==> config.mk <==
export PLATFORM = ihp-sg13g2
export DESIGN_NAME = mem_port_arbiter
export DESIGN_NICKNAME = d
export VERILOG_FILES = /design/src/rtl/riscv_mem_pkg.sv /design/src/rtl/mem_port_arbiter_rr_arb2.sv /design/src/rtl/mem_port_arbiter.sv
export SDC_FILE = /design/constraint.sdc
export NUM_CORES = 1
export LEC_CHECK = 0
export BUFFER_PORTS_ARGS = -buffer_cell sg13g2_buf_2
export CORE_ASPECT_RATIO = 0.9
export CORE_MARGIN = 20
export CORE_UTILIZATION = 25
export CTS_BUF_LIST = sg13g2_buf_16
export DETAILED_ROUTE_END_ITERATION = 6
export HOLD_SLACK_MARGIN = 0.03
export PLACE_DENSITY = 0.78
export SYNTH_ARGS = -nofsm -noshare
export SYNTH_HDL_FRONTEND = slang
export SYNTH_SLANG_ARGS = --single-unit
==> constraint.sdc <==
create_clock -name clk_i -period 0.9 [get_ports clk_i]
set_input_delay 0.09 -clock clk_i [delete_from_list [all_inputs] [get_ports clk_i]]
set_output_delay 0.09 -clock clk_i [all_outputs]
set_load 0.01 [all_outputs]
==> src/rtl/riscv_mem_pkg.sv <==
// Shared types and helpers for the core's memory-port arbitration logic.
// Owner and FSM encodings plus a byte-enable constant generator.
package riscv_mem_pkg;

  typedef enum logic {
    OWN_IF = 1'b0,
    OWN_D  = 1'b1
  } owner_e;

  typedef enum logic {
    S_IDLE = 1'b0,
    S_WAIT = 1'b1
  } arb_state_e;

  localparam int unsigned BeMaxBits = 64;

  // All-ones byte-enable mask for a data word of reg_bits bits, right-aligned.
  function automatic logic [BeMaxBits-1:0] be_all(input int unsigned reg_bits);
    if (reg_bits / 8 >= BeMaxBits) return '1;
    return (BeMaxBits'(1) << (reg_bits / 8)) - BeMaxBits'(1);
  endfunction

endpackage

==> src/rtl/mem_port_arbiter_rr_arb2.sv <==
// Two-way round-robin picker: a lone requester wins, a tie goes to the
// requester that did not win last. Purely combinational.
module rr_arb2
  import riscv_mem_pkg::*;
(
  input  logic [1:0] req,   // [0] = IF, [1] = D
  input  owner_e     last,
  output owner_e     sel,
  output logic       valid
);

  always_comb begin
    // NOTE: defaults first so every path assigns sel and valid; no latch.
    sel   = OWN_IF;
    valid = |req;
    case (req)
      2'b01:   sel = OWN_IF;
      2'b10:   sel = OWN_D;
      2'b11:   sel = (last == OWN_IF) ? OWN_D : OWN_IF;
      default: sel = OWN_IF;
    endcase
  end

endmodule

==> src/rtl/mem_port_arbiter.sv <==
// Shares one memory port between instruction fetch and load/store with
// round-robin arbitration and a single outstanding transaction.
module mem_port_arbiter
  import riscv_mem_pkg::*;
#(
  parameter int unsigned RegBits     = 32,
  parameter int unsigned MemAddrBits = 32
) (
  input  logic                   clk_i,
  input  logic                   rst_i,
  input  logic                   if_req_i,
  input  logic [MemAddrBits-1:0] if_addr_i,
  output logic                   if_gnt_o,
  output logic                   if_rvalid_o,
  output logic [RegBits-1:0]     if_rdata_o,
  input  logic                   d_req_i,
  input  logic                   d_we_i,
  input  logic [RegBits/8-1:0]   d_be_i,
  input  logic [MemAddrBits-1:0] d_addr_i,
  input  logic [RegBits-1:0]     d_wdata_i,
  output logic                   d_gnt_o,
  output logic                   d_rvalid_o,
  output logic [RegBits-1:0]     d_rdata_o,
  output logic                   mem_req_o,
  output logic                   mem_we_o,
  output logic [RegBits/8-1:0]   mem_be_o,
  output logic [MemAddrBits-1:0] mem_addr_o,
  output logic [RegBits-1:0]     mem_wdata_o,
  input  logic                   mem_gnt_i,
  input  logic                   mem_rvalid_i,
  input  logic [RegBits-1:0]     mem_rdata_i,
  output logic                   err_o
);

  localparam int unsigned            BeBits    = RegBits / 8;
  localparam logic [BeMaxBits-1:0]   BeAllWide = be_all(RegBits);
  localparam logic [BeBits-1:0]      BeAll     = BeAllWide[BeBits-1:0];

  arb_state_e state_q;
  owner_e     owner_q;
  owner_e     last_q;
  logic       err_q;

  owner_e sel;
  logic   sel_valid;
  logic   window;
  logic   grant;
  logic   resp;

  rr_arb2 u_rr_arb2 (
    .req   ({d_req_i, if_req_i}),
    .last  (last_q),
    .sel   (sel),
    .valid (sel_valid)
  );

  // A new request may issue when idle or in the cycle the current one completes.
  assign window    = (state_q == S_IDLE) | ((state_q == S_WAIT) & mem_rvalid_i);
  assign mem_req_o = ~rst_i & window & sel_valid;
  assign grant     = mem_req_o & mem_gnt_i;
  assign if_gnt_o  = grant & (sel == OWN_IF);
  assign d_gnt_o   = grant & (sel == OWN_D);

  assign resp        = ~rst_i & (state_q == S_WAIT) & mem_rvalid_i;
  assign if_rvalid_o = resp & (owner_q == OWN_IF);
  assign d_rvalid_o  = resp & (owner_q == OWN_D);
  assign if_rdata_o  = mem_rdata_i;
  assign d_rdata_o   = mem_rdata_i;
  assign err_o       = err_q;

  always_comb begin
    mem_we_o    = 1'b0;
    mem_be_o    = '0;
    mem_addr_o  = '0;
    mem_wdata_o = '0;
    if (mem_req_o) begin
      if (sel == OWN_IF) begin
        mem_be_o   = BeAll;
        mem_addr_o = if_addr_i;
      end else begin
        mem_we_o    = d_we_i;
        mem_be_o    = d_be_i;
        mem_addr_o  = d_addr_i;
        mem_wdata_o = d_wdata_i;
      end
    end
  end

  always_ff @(posedge clk_i) begin
    // NOTE: non-blocking assignments so every flop samples pre-edge values.
    if (rst_i) begin
      state_q <= S_IDLE;
      owner_q <= OWN_IF;
      last_q  <= OWN_D;
      err_q   <= 1'b0;
    end else begin
      if (grant) begin
        state_q <= S_WAIT;
        owner_q <= sel;
        last_q  <= sel;
      end else if (resp) begin
        state_q <= S_IDLE;
      end
      // A response with nothing outstanding is dropped and flagged for good.
      if ((state_q == S_IDLE) && mem_rvalid_i) err_q <= 1'b1;
    end
  end

endmodule

==> impl_metrics.env, run 1 <==
export IMPL_r2r_slack_ns=-0.09
export IMPL_synthDistinctLibCells=17
export IMPL_internal_power_mw=1.21
export IMPL_fmaxAchievable_mhz=938
export IMPL_p_seq_frac=0.151
export IMPL_power_density_nw_per_um2=355
export IMPL_hold_path_end="d_rdata_o[11]"
export IMPL_io_pin_count=278
export IMPL_syn_to_final_growth_pct=115
export IMPL_end_kind="output pin"
export IMPL_p_comb_frac=0.503
export IMPL_min_delay_path_class="primary input to output pin"
export IMPL_synthCells=248
export IMPL_cts_inserted_buffers=3
export IMPL_yosys_warnings=1
export IMPL_rsz0062_at_grt="yes"
export IMPL_worst_slack_ns=-0.166
export IMPL_num_rows=22
export IMPL_worst_pin_slew_ns=0.145
export IMPL_dpl_cell_area_um2=3720
export IMPL_grt_max_degree=9
export IMPL_slew_violations=0
export IMPL_critPathKind="flop to output pin"
export IMPL_drive_gt1_frac=0.720
export IMPL_metal2Wirelength_um=7390
export IMPL_insertion_delay_ns=0.12
export IMPL_final_util=0.574
export IMPL_hold_violations=0
export IMPL_gp_congestion=0.557
export IMPL_cts_buffer_depth=2
export IMPL_violations="negative setup slack"
export IMPL_ir_drop_mv=5.84
export IMPL_p_leak_nw=269
export IMPL_num_tap_cells=0
export IMPL_ys_seq_elements=4
export IMPL_ys_seq_area_frac=0.0899
export IMPL_required_ns=0.81
export IMPL_maxSlewHeadroom=0.942
export IMPL_ant_nets=0
export IMPL_nNetsFinal=552
export IMPL_die_area_um2=17800
export IMPL_hpwl_um=9400
export IMPL_grt_overflow=0
export IMPL_route_metal4_wl_um=72
export IMPL_dr_pass1_iters=4
export IMPL_cp_start_kind="flop"
export IMPL_clock_sinks=4
export IMPL_drc=0
export IMPL_syn_avg_cell_area_um2=8.79
export IMPL_r2r_end="last_q"
export IMPL_power_switching_mw=0.450
export IMPL_cp_data_arrival_time_ns=0.98
export IMPL_cts_tree="done"
export IMPL_setup_violations=75
export IMPL_drv_fanout=0
export IMPL_worstPathMaxFanout=6
export IMPL_die_h_um=129
export IMPL_portBuffers=181
export IMPL_final_area_um2=4680
export IMPL_netlist_area_um2=2180
export IMPL_metal3WireLength_um=3770
export IMPL_power_frac_clock=0.345
export IMPL_wirelength_um=11200
export IMPL_cts_max_level=1
export IMPL_switching_share=0.271
export IMPL_clk_pin_slew_ns=0.02
export IMPL_r2r_cells=6
export IMPL_drt_initial_drc_count=91
export IMPL_vias_per_cell=4.85
export IMPL_diodes=0
export IMPL_num_vias=1992
export IMPL_fin_skew_ns=0.000684
export IMPL_hold_depth=0
export IMPL_core_area_um2=8140
export IMPL_post_place_ws_ns=-0.0599
export IMPL_fillers=461
export IMPL_whs_ns=0.180
export IMPL_grt_pass1_wl_um=14700
export IMPL_antenna_found_initial=0
export IMPL_grt_use_total=0.0753
export IMPL_fin_crit_ns=1.07
export IMPL_status="complete, but fails checks"
export IMPL_holdCritStartpoint="mem_rdata_i[11]"
export IMPL_grt_pass1_vias=1969
export IMPL_r2r_start="state_q"
export IMPL_wl_per_cell_um=27.3
export IMPL_cts_root_buf="buf_16"
export IMPL_drv_cap=0
export IMPL_start_util=0.268
export IMPL_die_width_um=138
export IMPL_min_period_over_period=1.18
export IMPL_tns_ns=-8.43
-- metrics by stage --
| step | total power [mW] | std cells |
|---|---|---|
| finish | 1.66 | 411 |
| global route | 1.73 | 411 |
| CTS | 1.51 | 400 |
| detailed placement | 0.876 | 386 |
| global placement | 0.864 | 386 |
| floorplan | 0.587 | 251 |
-- worst max-delay path by stage --
stage / start / to / slack (ns)
finish: state_q / mem_addr_o[11] / -0.17
global route: state_q / mem_addr_o[11] / -0.22
CTS: last_q / mem_addr_o[29] / -0.16
detailed placement: last_q / mem_addr_o[29] / -0.06
global placement: state_q / mem_wdata_o[9] / -0.03
floorplan: state_q / mem_wdata_o[10] / -0.03
-- layout make-up --
class | instances | area (um2) | share of cell area
Timing Repair Buffer | 237 | 2640 | 0.564
Multi-Input combinational cell | 153 | 1610 | 0.344
Clock buffer | 3 | 136 | 0.0291
Inverter | 10 | 67.1 | 0.0144
Tie cell | 4 | 29.0 | 0.00621
Sequential cell | 4 | 196 | 0.0419
-- Yosys cell counts --
cell      count  area [um2]
a21oi_1      39         354
and2_1       34         308
buf_1        74         537
buf_2         3        27.2
buf_8         3        70.8
dfrbpq_1      4         196
inv_1        10        54.4
nand2_1      66         479
nand2b_1      1        9.07
nand3b_1      1        12.7
nor2_1        4        29.0
nor2b_2       1        12.7
nor3_1        3        27.2
nor4_2        1        21.8
o21ai_1       2        18.1
or3_2         1        14.5
tiehi         1        7.26
-- routing by layer --
layer / GRT usage / share of wire / vias to the layer above
Metal5: 0 / 0 / -
Metal4: 0.00190 / 0.0064 / 0
Metal3: 0.101 / 0.34 / 28
Metal2: 0.216 / 0.66 / 932
Metal1: - / - / 1032
-- registers in the layout, summed over array words and instances, names as in the netlist --
| name | cells |
|---|---|
| last_q | 1 |
| err_o | 1 |
| state_q | 1 |
| owner_q | 1 |
-- power groups by stage --
stage	clock network [mW]	logic, mW	registers, mW
after floorplan	0	0.334	0.253
after global placement	0	0.612	0.252
after detailed placement	0	0.623	0.253
after CTS	0.578	0.678	0.251
after global routing	0.588	0.892	0.252
final	0.573	0.836	0.252
-- placed cells by master, fill, tap and decap left out, types with 3 or more instances in the layout --
cell type,instances
and2_1,32
nand2_2,23
nor3_2,3
buf_8,25
inv_1,9
buf_16,7
dfrbpq_1,4
buf_1,16
a21oi_2,37
buf_2,190
tiehi,4
nand2_1,43
-- critical path, cell delays in order (launching register included) --
cell	delay (ns)
dfrbpq_1	0.18
nor2b_2	0.10
or3_2	0.22
buf_2	0.11
buf_8	0.09
a21oi_2	0.08
buf_2	0.10
-- cells by family (layout without fill, tap and decap cells) --
kind of cell | count (synthesis) | in the layout | synth area share
and+or+nand+nor | 112 | 112 | 0.420
other | 1 | 4 | 0.00333
buffers and inverters | 90 | 250 | 0.316
DFF | 4 | 4 | 0.0899
AOI/OAI and AO/OA | 41 | 41 | 0.171
-- timing repair --
action                                  4_1_cts  5_1_grt
hold buffers                                  0        0
endpoints found under the setup margin       74       75
pin swaps                                    20       33
resized for setup                            26       84
setup buffers                                11       13
(Power assumes the default switching activity.)
==> run 2: changes to the inputs <==
Settings changed: CTS_BUF_LIST sg13g2_buf_16 to unset.
==> run 2 against run 1 <==
The flow still finishes with violations (negative setup slack). Final area shrank 4.7%. Sequential power barely moved. Sequential share of layout area rose by 0.21 points. Power down 26%. Count of clock-buffer cells in the layout stayed put. Wire length fell by 1.9%. Critical path type unchanged.
==> impl_metrics.env, run 2 (synthesis results as in run 1) <==
export IMPL_finalPower_mw=1.22
export IMPL_critPathKind="flop to output pin"
export IMPL_worst_pin_slew_ns=0.155
export IMPL_power_frac_clock=0.140
export IMPL_slew_violations=0
export IMPL_insertion_delay_ns=0.16
export IMPL_maxSlewHeadroom=0.938
export IMPL_power_density_nw_per_um2=275
export IMPL_rsz0062_at_grt="yes"
export IMPL_r2r_end="owner_q"
export IMPL_status="complete, but fails checks"
export IMPL_dr_pass1_iters=4
export IMPL_die_h_um=129
export IMPL_top_layer_used="Metal4"
export IMPL_die_area_um2=17800
export IMPL_worst_slack_ns=-0.194
export IMPL_dp_cells=386
export IMPL_layout_cells_non_filler=404
export IMPL_core_area_um2=8140
export IMPL_tns_ns=-10.80
export IMPL_hold_violations=0
export IMPL_fin_crit_ns=1.09
export IMPL_clk_pin_slew_ns=0.03
export IMPL_hold_path_end="state_q"
export IMPL_metal2Wirelength_um=7190
export IMPL_route_metal4_wl_um=147
export IMPL_vias_per_cell=4.87
export IMPL_wl_per_cell_um=27.3
export IMPL_p_comb_frac=0.655
export IMPL_grt_max_degree=9
export IMPL_setup_violations=75
export IMPL_p_leak_nw=276
export IMPL_diodes=0
export IMPL_start_util=0.268
export IMPL_cts_max_level=1
export IMPL_min_period_over_period=1.22
export IMPL_holdCritStartpoint="mem_gnt_i"
export IMPL_r2r_start="last_q"
export IMPL_min_delay_path_class="primary input to flop"
export IMPL_ir_drop_mv=6.86
export IMPL_end_kind="output pin"
export IMPL_grt_pass1_wl_um=14700
export IMPL_drt_initial_drc_count=100
export IMPL_clock_sinks=4
export IMPL_antenna_found_initial=0
export IMPL_metal3WireLength_um=3680
export IMPL_cts_tree="done"
export IMPL_io_pin_count=278
export IMPL_drv_cap=0
export IMPL_drv_fanout=0
export IMPL_fin_skew_ns=0.00258
export IMPL_ant_nets=0
export IMPL_drive_gt1_frac=0.718
export IMPL_p_seq_frac=0.205
export IMPL_grt_use_total=0.0749
export IMPL_multi_input_area_um2=1580
export IMPL_hpwl_um=9400
export IMPL_hold_depth=3
export IMPL_required_ns=0.81
export IMPL_gp_congestion=0.557
export IMPL_drc=0
export IMPL_nNetsFinal=545
export IMPL_grt_pass1_vias=1943
export IMPL_seq_area_um2=196
export IMPL_cp_start_kind="flop"
export IMPL_worstPathMaxFanout=8
export IMPL_violations="negative setup slack"
export IMPL_fmaxAchievable_mhz=914
export IMPL_num_vias=1969
export IMPL_syn_to_final_growth_pct=105
export IMPL_cts_buffer_depth=2
export IMPL_die_width_um=138
export IMPL_switching_share=0.324
export IMPL_num_tap_cells=0
export IMPL_cts_root_buf="buf_4"
export IMPL_r2r_slack_ns=-0.05
export IMPL_portBuffers=181
export IMPL_internal_power_mw=0.828
export IMPL_fillers=483
export IMPL_mostFrequentLayoutCell="buf_2"
export IMPL_power_switching_mw=0.396
export IMPL_cts_inserted_buffers=3
export IMPL_cp_data_arrival_time_ns=1.00
export IMPL_wirelength_um=11000
export IMPL_grt_overflow=0
export IMPL_num_rows=22
export IMPL_r2r_cells=7
export IMPL_final_cell_mix="buf_2, nand2_1, and2_1, a21oi_2, nand2_2"
## run 2: worst max path at each step
stage / startpoint / end / slack (ns)
after floorplan: state_q / mem_wdata_o[10] / -0.03
after global placement: state_q / mem_wdata_o[9] / -0.03
after detailed placement: last_q / mem_addr_o[29] / -0.06
after CTS: last_q / mem_addr_o[29] / -0.20
after global routing: last_q / mem_wdata_o[20] / -0.24
final: last_q / mem_wdata_o[14] / -0.19
## run 2: power by group through the flow
stage               sequential (mW)  clock, mW  combinational [mW]
finish                        0.251      0.171               0.803
CTS                           0.251      0.172               0.696
floorplan                     0.253          0               0.334
global route                  0.252      0.184               0.857
global placement              0.252          0               0.612
detailed placement            0.253          0               0.623
## run 2: stage by stage
stage | setup WS (ns) | hold WS [ns] | cell area (um2) | utilization
6_report | -0.194 | 0.152 | 4460 | 0.547
5_1_grt | -0.243 | 0.156 | 4460 | 0.547
4_1_cts | -0.200 | 0.128 | 4040 | 0.497
3_5_place_dp | -0.0599 | 0.180 | 3720 | 0.457
3_3_place_gp | -0.0322 | 0.180 | 3720 | 0.457
2_1_floorplan | -0.0340 | 0.143 | 2280 | -
## run 2: layout make-up
type | instances | share of cell area
Inverter | 10 | 0.0151
Clock buffer | 3 | 0.00977
Timing Repair Buffer | 230 | 0.570
Tie cell | 4 | 0.00651
Multi-Input combinational cell | 153 | 0.354
Sequential cell | 4 | 0.0440
## run 2: what timing repair did
item	CTS	global route
setup endpoints to repair	74	76
setup buffers	9	6
hold buffers	0	0
resized for setup	32	66
pin swaps	18	16
## run 2: routing by layer
metal / track usage / vias up
Metal5: 0 / -
Metal3: 0.0987 / 30
Metal4: 0.00190 / 0
Metal2: 0.217 / 921
Metal1: - / 1018
## run 2: critical path: stages (launching register included)
cell and delay [ns]:
dfrbpq_1 0.17, and2_2 0.09, nor4_2 0.15, buf_8 0.13
buf_16 0.07, buf_2 0.07, and2_1 0.08, buf_2 0.08
==> run 3: changes to the inputs <==
Settings changed: CELL_PAD_IN_SITES_DETAIL_PLACEMENT set to 1, CELL_PAD_IN_SITES_GLOBAL_PLACEMENT set to 1, CORE_ASPECT_RATIO 0.9 to 1.2, CORE_UTILIZATION 25 to 13, GPL_TIMING_DRIVEN set to 0, PLACE_DENSITY 0.78 to unset, PLACE_DENSITY_LB_ADDON set to 0.1.
==> run 3 against run 2 <==
Clock skew about the same. Flip-flop and latch count unchanged. Wire length up 43%. Largest power group unchanged. Core utilization down 18 points. Largest cell class unchanged. The run still ends with negative setup slack unresolved. Fmax down 7.4%.
==> impl_metrics.env, run 3 (synthesis results as in run 1) <==
export IMPL_antenna_found_initial=0
export IMPL_drv_cap=0
export IMPL_fmaxAchievable_mhz=846
export IMPL_fillers=1296
export IMPL_min_period_over_period=1.31
export IMPL_fin_crit_ns=1.18
export IMPL_start_util=0.136
export IMPL_worst_pin_slew_ns=0.145
export IMPL_min_delay_path_class="primary input to flop"
export IMPL_io_pin_count=278
export IMPL_ir_drop_mv=2.44
export IMPL_diodes=0
export IMPL_power_frac_clock=0.111
export IMPL_insertion_delay_ns=0.15
export IMPL_core_area_um2=16000
export IMPL_num_vias=2325
export IMPL_required_ns=0.81
export IMPL_wl_per_cell_um=29.1
export IMPL_syn_to_final_growth_pct=169
export IMPL_critPathKind="flop to output pin"
export IMPL_ant_nets=0
export IMPL_p_seq_frac=0.164
export IMPL_cts_inserted_buffers=3
export IMPL_grt_use_total=0.0677
export IMPL_vias_per_cell=4.29
export IMPL_drive_gt1_frac=0.635
export IMPL_maxSlewHeadroom=0.942
export IMPL_grt_overflow=0
export IMPL_violations="negative setup slack"
export IMPL_p_leak_nw=634
export IMPL_cts_buffer_depth=2
export IMPL_cts_root_buf="buf_4"
export IMPL_grt_pass1_wl_um=21300
export IMPL_power_density_nw_per_um2=261
export IMPL_cp_data_arrival_time_ns=1.09
export IMPL_nNetsFinal=683
export IMPL_post_place_ws_ns=-0.592
export IMPL_die_width_um=158
export IMPL_drc=0
export IMPL_rsz0062_at_grt="yes"
export IMPL_num_tap_cells=0
export IMPL_clock_sinks=4
export IMPL_cp_start_kind="flop"
export IMPL_dpl_cell_area_um2=4600
export IMPL_fin_skew_ns=0.00234
export IMPL_hpwl_um=14300
export IMPL_final_area_um2=5860
export IMPL_setup_violations=75
export IMPL_power_switching_mw=0.505
export IMPL_die_area_um2=28800
export IMPL_worst_slack_ns=-0.282
export IMPL_final_cell_mix="buf_2, buf_1, nand2_1, and2_1, a21oi_2"
export IMPL_hold_violations=0
export IMPL_internal_power_mw=1.03
export IMPL_status="complete, but fails checks"
export IMPL_mostFrequentLayoutCell="buf_2"
export IMPL_end_kind="output pin"
export IMPL_wirelength_um=15800
export IMPL_clk_pin_slew_ns=0.03
export IMPL_dr_pass1_iters=4
export IMPL_p_comb_frac=0.724
export IMPL_drt_initial_drc_count=50
export IMPL_switching_share=0.330
export IMPL_grt_max_degree=9
export IMPL_whs_ns=0.117
export IMPL_cts_max_level=1
export IMPL_drv_fanout=0
export IMPL_num_rows=36
export IMPL_worstPathMaxFanout=8
export IMPL_portBuffers=245
export IMPL_die_h_um=182
export IMPL_cts_tree="done"
export IMPL_grt_pass1_vias=2560
export IMPL_slew_violations=0
export IMPL_gp_congestion=0.573
## run 3: cell count changes in the layout (fill, tap and decap cells not counted), moves of 2 or more
cell     previous run  this run
a21oi_2            31        29
buf_8              22        18
nand2_2            26        18
buf_1              11        83
nand2_1            40        48
buf_2             191       249
buf_16              4        15
a21oi_1             8        10
## run 3: area by class of cell
type                    instances  area, um2  area share
flip-flops and latches          4        198      0.0337
clock buffers                   3       43.5     0.00743
repair buffers                293       3180       0.542
tie cells                       4       29.0     0.00495
inverters                      10       56.2     0.00959
multi-input cells             153       1530       0.261
plain buffers                  75        831       0.142
## run 3: timing repair
| action | 4_1_cts | 5_1_grt |
|---|---|---|
| hold buffers | 0 | 0 |
| setup endpoints to repair | 74 | 75 |
| pin swaps | 48 | 11 |
| setup buffers | 28 | 9 |
| hold endpoints to repair | 0 | 0 |
| gates resized for setup | 114 | 25 |
## run 3: stage by stage
stage                     total power [mW]  TNS, ns  cells   util
final                                 1.53   -17.51    542  0.366
after global routing                  1.63   -21.78    542  0.366
after CTS                             1.50   -18.19    538  0.355
after detailed placement              1.06   -27.36    510  0.287
after global placement                1.03   -15.48    496  0.281
after floorplan                      0.587    -1.04    251      -
## run 3: worst max-delay path, stage by stage, from the launching register on
cell and delay (ns):
dfrbpq_2 0.18, nor2b_2 0.09, or3_2 0.21, buf_8 0.09, buf_16 0.07, buf_16 0.07
buf_16 0.07, a21oi_2 0.06, buf_2 0.10
## run 3: path summary, 6_finish.rpt
path	cells past startpoint	endpoint	from	slack, ns
worst max-delay path	8	mem_addr_o[23]	state_q	-0.28
worst min-delay path	2	err_o	rst_i	0.12
worst max register to register	8	last_q	state_q	-0.19
worst min register to register	2	err_o	err_o	0.28
## run 3: layer usage
layer | wire [um] | vias to the layer above | global-route usage
Metal2 | 7950 | 1024 | 0.158
Metal1 | - | 1297 | -
Metal4 | 36 | 0 | 0
Metal5 | 0 | - | 0
Metal3 | 7770 | 4 | 0.116
## run 3: power by group through the flow
stage	Clock, mW	Sequential (mW)	Combinational [mW]
2_1_floorplan	0	0.253	0.334
3_3_place_gp	0	0.253	0.777
3_5_place_dp	0	0.253	0.806
4_1_cts	0.174	0.252	1.07
5_1_grt	0.185	0.253	1.20
6_report	0.170	0.252	1.11
